**config.mk**
```make
export PLATFORM = asap7
export DESIGN_NAME = seven_seg_scan
export DESIGN_NICKNAME = d
export VERILOG_FILES = /design/src/rtl/seven_seg_scan.sv
export SDC_FILE = /design/constraint.sdc
export NUM_CORES = 1
export LEC_CHECK = 0
export BUFFER_PORTS_ARGS = -buffer_cell BUFx2_ASAP7_75t_R
export CAP_MARGIN = 0
export CORE_UTILIZATION = 30
export CORNER = TC
export DETAILED_ROUTE_END_ITERATION = 10
export PLACE_DENSITY_LB_ADDON = 0.1
export SLEW_MARGIN = 0
export SYNTH_ARGS = -nofsm -noshare
export SYNTH_HDL_FRONTEND = slang
export SYNTH_SLANG_ARGS = --single-unit
```
**constraint.sdc**
```tcl
# times in ps, capacitances in fF
create_clock -name clk -period 570 [get_ports clk]
set_input_delay 28.5 -clock clk [delete_from_list [all_inputs] [get_ports clk]]
set_output_delay 28.5 -clock clk [all_outputs]
set_load 2 [all_outputs]
```
**src/rtl/seven_seg_scan.sv**
```systemverilog
// seven_seg_scan: time-multiplexed driver for an N-digit common-anode
// seven-segment display. It takes a frame-synchronous snapshot of the inputs,
// blanks the anodes at the start of each digit slot to avoid ghosting, and
// handles leading-zero suppression, a minus glyph and decimal points.
module seven_seg_scan #(
   parameter int NUM_DIGITS   = 4,
   parameter int REFRESH_DIV  = 100000,
   parameter int BLANK_CYCLES = 1000
) (
   input  logic                    clk,
   input  logic                    rst,
   input  logic [4*NUM_DIGITS-1:0] digits,
   input  logic [NUM_DIGITS-1:0]   dp_in,
   input  logic [NUM_DIGITS-1:0]   blank_in,
   input  logic                    lzs_en,
   input  logic                    en,
   output logic [6:0]              segments,
   output logic                    dp,
   output logic [NUM_DIGITS-1:0]   anode_active,
   output logic                    frame_done
);

   localparam int CW = $clog2(REFRESH_DIV);
   localparam int IW = $clog2(NUM_DIGITS);
   localparam logic [CW-1:0] CNT_LAST = CW'(REFRESH_DIV - 1);
   localparam logic [IW-1:0] IDX_LAST = IW'(NUM_DIGITS - 1);

   logic [CW-1:0]              cnt;
   logic [IW-1:0]              idx;
   logic                       load_pending;
   logic                       slot_end;
   logic                       load;
   logic [NUM_DIGITS-1:0][3:0] snap_dig;
   logic [NUM_DIGITS-1:0]      snap_dp;
   logic [NUM_DIGITS-1:0]      snap_blank;
   logic                       snap_lzs;
   logic [NUM_DIGITS-1:0]      dark;
   logic                       lead;
   logic                       in_blank;
   logic [3:0]                 cur_code;
   logic                       cur_dark;
   logic                       cur_dp;
   logic [6:0]                 seg_nxt;
   logic                       dp_nxt;
   logic [NUM_DIGITS-1:0]      an_nxt;

   // Glyph codes to active-low {a,b,c,d,e,f,g}; 10 is minus, 11..15 blank.
   function automatic logic [6:0] decode(input logic [3:0] c);
      case (c)
         4'd0:    return 7'b0000001;
         4'd1:    return 7'b1001111;
         4'd2:    return 7'b0010010;
         4'd3:    return 7'b0000110;
         4'd4:    return 7'b1001100;
         4'd5:    return 7'b0100100;
         4'd6:    return 7'b0100000;
         4'd7:    return 7'b0001111;
         4'd8:    return 7'b0000000;
         4'd9:    return 7'b0000100;
         4'd10:   return 7'b1111110;
         default: return 7'b1111111;
      endcase
   endfunction

   assign slot_end = (cnt == CNT_LAST);
   assign load     = load_pending | (slot_end & (idx == IDX_LAST));

   // Anti-ghost window at the start of each slot (absent when BLANK_CYCLES is 0).
   if (BLANK_CYCLES == 0) begin : g_noblank
      assign in_blank = 1'b0;
   end else begin : g_blank
      assign in_blank = (cnt < CW'(BLANK_CYCLES));
   end

   // Slot counter and digit index free-run regardless of en.
   always_ff @(posedge clk or posedge rst) begin
      if (rst) begin
         cnt <= '0;
         idx <= '0;
      end else if (slot_end) begin
         cnt <= '0;
         idx <= (idx == IDX_LAST) ? '0 : idx + 1'b1;
      end else begin
         cnt <= cnt + 1'b1;
      end
   end

   // Frame-boundary snapshot of all display inputs; frame_done marks each load.
   always_ff @(posedge clk or posedge rst) begin
      if (rst) begin
         snap_dig     <= '0;
         snap_dp      <= '0;
         snap_blank   <= '1;
         snap_lzs     <= 1'b0;
         load_pending <= 1'b1;
         frame_done   <= 1'b0;
      end else begin
         frame_done <= load;
         if (load) begin
            snap_dig     <= digits;
            snap_dp      <= dp_in;
            snap_blank   <= blank_in;
            snap_lzs     <= lzs_en;
            load_pending <= 1'b0;
         end
      end
   end

   // Per-digit dark flags: explicit blank, or a leading zero while suppression is on.
   always_comb begin
      lead = snap_lzs;
      dark = '0;
      for (int k = 0; k < NUM_DIGITS; k++) begin
         if (snap_dig[k] != 4'd0) lead = 1'b0;
         dark[k] = snap_blank[k] | (lead & (k != NUM_DIGITS - 1));
      end
   end

   // Select the current digit and form next segment/dp/anode values.
   always_comb begin
      cur_code = '0;
      cur_dark = 1'b1;
      cur_dp   = 1'b0;
      an_nxt   = '1;
      for (int k = 0; k < NUM_DIGITS; k++) begin
         if (idx == IW'(k)) begin
            cur_code = snap_dig[k];
            cur_dark = dark[k];
            cur_dp   = snap_dp[k];
            an_nxt[NUM_DIGITS-1-k] = ~(en & ~in_blank);
         end
      end
      seg_nxt = cur_dark ? 7'b1111111 : decode(cur_code);
      dp_nxt  = cur_dark | ~cur_dp;
   end

   // Registered display pins.
   always_ff @(posedge clk or posedge rst) begin
      if (rst) begin
         segments     <= 7'b1111111;
         dp           <= 1'b1;
         anode_active <= '1;
      end else begin
         segments     <= seg_nxt;
         dp           <= dp_nxt;
         anode_active <= an_nxt;
      end
   end

endmodule

```
==> summary.log <==
[place] placed insts 451
[final_layout] proportion of layout cells with a drive suffix above 1 0.3317
[drt] average wire per cell in the routed design 1.533 µm
[place] # port buffers 40
[drt] 1st-iter DRT viols 61
[timing] Worst-Margin Slew 165.1 ps
[worst_setup_path] crit start category register
[global_route] residual overflow from global routing 0
[drt] drt pass-1 iters 2
[pwr] power per cell area 4623 mW/mm²
[timing] Worst slew margin 0.4839
[place] HPWL reported at the end of detailed placement 563.7 µm
[final_layout] Filler Cells Inserted 723
[timing] worst setup margin 174.5 ps
[synth] summed instance area of the synthesized netlist 43.29 µm²
[pwr] switching portion of total power 0.2761
[synth] combinational family with the most area after synthesis simple AND/OR/NAND/NOR gates
[synth] FFs w/ async S/R, synth 1.000
[synth] adder-cell area share of the yosys netlist 0
[global_route] wire length of the first global-routing pass 1.256 mm
[timing] sum of negative setup slack 0 ps
[floorplan] die boundary width 14.01 µm
[clock_tree] # H-tree levels 3
[clock_tree] CTS tree done
[worst_hold_path] class of the worst hold path input pin to register
[place] placement-stage worst setup slack 174.1 ps
[pwr] proportion of power drawn by flip-flops and latches 0.409
[synth] average cell area after synthesis 0.1574 µm²
[synth] leading register cell type out of synthesis DFFASRHQNx1_ASAP7_75t_R
[drt] ratio of routed vias to standard cells 5.573
[synth] Synth area leader DFFASRHQNx1_ASAP7_75t_R
[pwr] maximum resistive drop on vdd 1.094 mV
[timing] Final Cycle Share 0.6938
[timing] maximum operating frequency 2529 MHz
[final_layout] number of antenna cells inserted 0
[drt] wire length reported by the detailed router 754 µm
[final_layout] non-filler instance count after layout 492
[global_route] Overall Global Routing Usage 0.05060
[pwr] static leakage 0.03574 µW
[clock_tree] number of setup buffers added after CTS 0
[clock_tree] number of clock sinks 58
[pwr] Switching Power 69.76 µW
[clock_tree] Clock Tree Root BUFx4_ASAP7_75t_R
[synth] Synth cell types 28
[synth] post-synthesis instance total 275
[worst_setup_path] Req. time, crit path 625 ps
[flow_run] total of max-cap violations 0
[clock_tree] clock transition at the registers of the reported paths 20 ps
[timing] final critical-path required period 395.5 ps
[worst_setup_path] highest fanout seen on the critical path 18
[floorplan] Row Count 44
[final_layout] final layout net count 428
[place] GP Congestion 0.5154
[clock_tree] source-to-sink clock delay at the later pin of the worst-skew pair 60 ps
[status] status finished, final reports clean
[synth] Synthesis Warnings 1
[floorplan] effective utilization at floorplan 0.3053
[timing] number of setup violations in the final report 0
[drt] detailed-route via count 2742
[pwr] portion of total power attributed to combinational logic 0.162
[floorplan] total die area 196.3 µm²
[synth] top area cells in the synthesized netlist DFFASRHQNx1_ASAP7_75t_R (51%), NAND2x1_ASAP7_75t_R (6.5%), OAI21x1_ASAP7_75t_R (6.5%)
[timing] max-slew violation count 0
[timing] maximum clock skew at final layout 3.535 ps
[clock_tree] Longest Clk Path Bufs 2
[floorplan] boundary pin count 41
[floorplan] core outline area 141.8 µm²
[worst_setup_path] Crit. End Element register
[synth] synthesis-stage register bit count 58
[timing] Hold Vio Cnt, Final 0
[floorplan] vertical die dimension 14.01 µm
[worst_setup_path] arrival time reported for the critical path endpoint 450 ps
[synth] share of the synthesized area in compound gates (AO/OA/AOI/OAI) 0.1886
[synth] parity-gate share of the synthesized area counting xor and xnor cells 0.04075
[timing] RSZ-0062 raised after global routing no
[synth] sequential element share of the synthesized area 0.5079
[final_layout] Area growth, synth to finish 26.27%
[clock_tree] clock buffers created by TritonCTS 9
[drt] remaining number of nets flagged by the antenna check after routing 0
[synth] Simple-Gate Fraction of Synth Area 0.2152
[synth] share of the synthesized area in the top cell type 0.5079
[pwr] internal power consumption 182.9 µW
[drt] Residual DRC 0
[global_route] number of global-route vias before repair 2617
[worst_setup_path] Worst Setup Path Type register to register
[global_route] pin count of the biggest net entering global routing 34
[pwr] relative contribution of the clock network to total power 0.428
==> flip-flops by register name, indices dropped and copies added, names as in the netlist <==
signal        flops
anode_active      4
cnt              17
dp                1
frame_done        1
idx               2
load_pending      1
segments          7
snap_blank        4
snap_dig         16
snap_dp           4
snap_lzs          1
==> placed cells by master (no fill, tap or decap) <==
master / n
AND2x2_ASAP7_75t_R: 17
AND3x1_ASAP7_75t_R: 8
AND4x1_ASAP7_75t_R: 7
AND5x1_ASAP7_75t_R: 1
AO211x2_ASAP7_75t_R: 6
AO21x1_ASAP7_75t_R: 16
AO21x2_ASAP7_75t_R: 2
AO221x1_ASAP7_75t_R: 1
AO22x1_ASAP7_75t_R: 2
AOI211x1_ASAP7_75t_R: 6
AOI21x1_ASAP7_75t_R: 2
BUFx10_ASAP7_75t_R: 2
BUFx2_ASAP7_75t_R: 66
BUFx3_ASAP7_75t_R: 2
BUFx4_ASAP7_75t_R: 9
BUFx6f_ASAP7_75t_R: 1
BUFx8_ASAP7_75t_R: 4
DFFASRHQNx1_ASAP7_75t_R: 58
INVx1_ASAP7_75t_R: 24
INVx2_ASAP7_75t_R: 1
NAND2x1_ASAP7_75t_R: 32
NOR2x1_ASAP7_75t_R: 9
NOR3x1_ASAP7_75t_R: 1
OA211x2_ASAP7_75t_R: 5
OA21x2_ASAP7_75t_R: 1
OAI21x1_ASAP7_75t_R: 24
OR2x2_ASAP7_75t_R: 7
OR3x1_ASAP7_75t_R: 10
OR4x1_ASAP7_75t_R: 7
OR5x1_ASAP7_75t_R: 3
TIEHIx1_ASAP7_75t_R: 58
TIELOx1_ASAP7_75t_R: 1
XNOR2x2_ASAP7_75t_R: 2
XOR2x2_ASAP7_75t_R: 9
==> power groups by stage <==
stage	clock, µW	sequential (µW)	combinational (µW)
finish	108	103	41.1
global route	115	104	43.9
CTS	111	104	41.5
detailed placement	0	106	38.5
global placement	0	106	38.5
floorplan	0	105	29.9
==> layer usage <==
layer / up-vias / routed length (µm) / global-route usage
M7: - / 0 / 0
M6: 0 / 0 / 0
M5: 0 / 32 / 0.02653
M4: 29 / 44 / 0.01687
M3: 90 / 326 / 0.08434
M2: 1499 / 350 / 0.1239
M1: 1124 / - / -
==> critical path: stages, from the launching register on <==
cell and delay (ps):
DFFASRHQNx1_ASAP7_75t_R 112, INVx1_ASAP7_75t_R 102, AOI211x1_ASAP7_75t_R 55, OR4x1_ASAP7_75t_R 60, OR2x2_ASAP7_75t_R 30, AO221x1_ASAP7_75t_R 27
==> cell type report <==
cell class              instances  area (µm²)  area share
clock buffers                  15       2.027     0.03708
flip-flops and latches         58       21.99      0.4022
well taps                      88       2.566     0.04695
multi-input cells             178       19.26      0.3524
repair buffers                 69       5.132     0.09389
inverters                      25       1.108     0.02027
tie cells                      59       2.581     0.04721
==> worst paths after layout <==
kind | start | depth (start not counted) | to | slack [ps]
setup / recovery | idx[0] | 5 | segments[0] | 175
hold / removal | lzs_en | 3 | snap_lzs | 4
setup reg to reg | idx[0] | 5 | segments[0] | 175
hold reg to reg | snap_blank[0] | 1 | snap_blank[0] | 57
max in group asynchronous | rst | 4 | snap_blank[1] | 410
min in group asynchronous | rst | 3 | snap_dp[2] | 15
==> metrics by stage <==
| step | util | power [µW] | instance area (µm²) | hold WS (ps) |
|---|---|---|---|---|
| floorplan | - | 134.9 | 45.78 | 35.71 |
| global placement | 0.3579 | 144.6 | 50.74 | 53.40 |
| detailed placement | 0.3579 | 144.6 | 50.74 | 53.40 |
| CTS | 0.3855 | 255.6 | 54.66 | 1.576 |
| global route | 0.3855 | 262.7 | 54.66 | 0.02773 |
| finish | 0.3855 | 252.7 | 54.66 | 3.712 |
==> Yosys cell counts (all sizes together), types with 7 or more instances <==
master	count
NOR2	9
OR3	10
AO21	18
INV	25
BUF	12
AND2	17
DFFASRHQN	58
AND3	8
OAI21	24
OR4	7
XOR2	9
NAND2	32
AND4	7
OR2	7
==> cells by family (layout without fill, tap and decap cells) <==
group / count (synthesis) / count (layout)
AO/OA/AOI/OAI: 65 / 65
AND/OR/NAND/NOR: 102 / 102
flip-flops: 58 / 58
buffers and inverters: 37 / 109
XOR/XNOR: 11 / 11
other: 2 / 59
==> what timing repair did <==
item / CTS / global route
hold buffers: 26 / 0
resized for setup: 0 / 0
endpoints found under the hold margin: 32 / 0
setup endpoints to repair: 0 / 0
(Power assumes the default switching activity.)
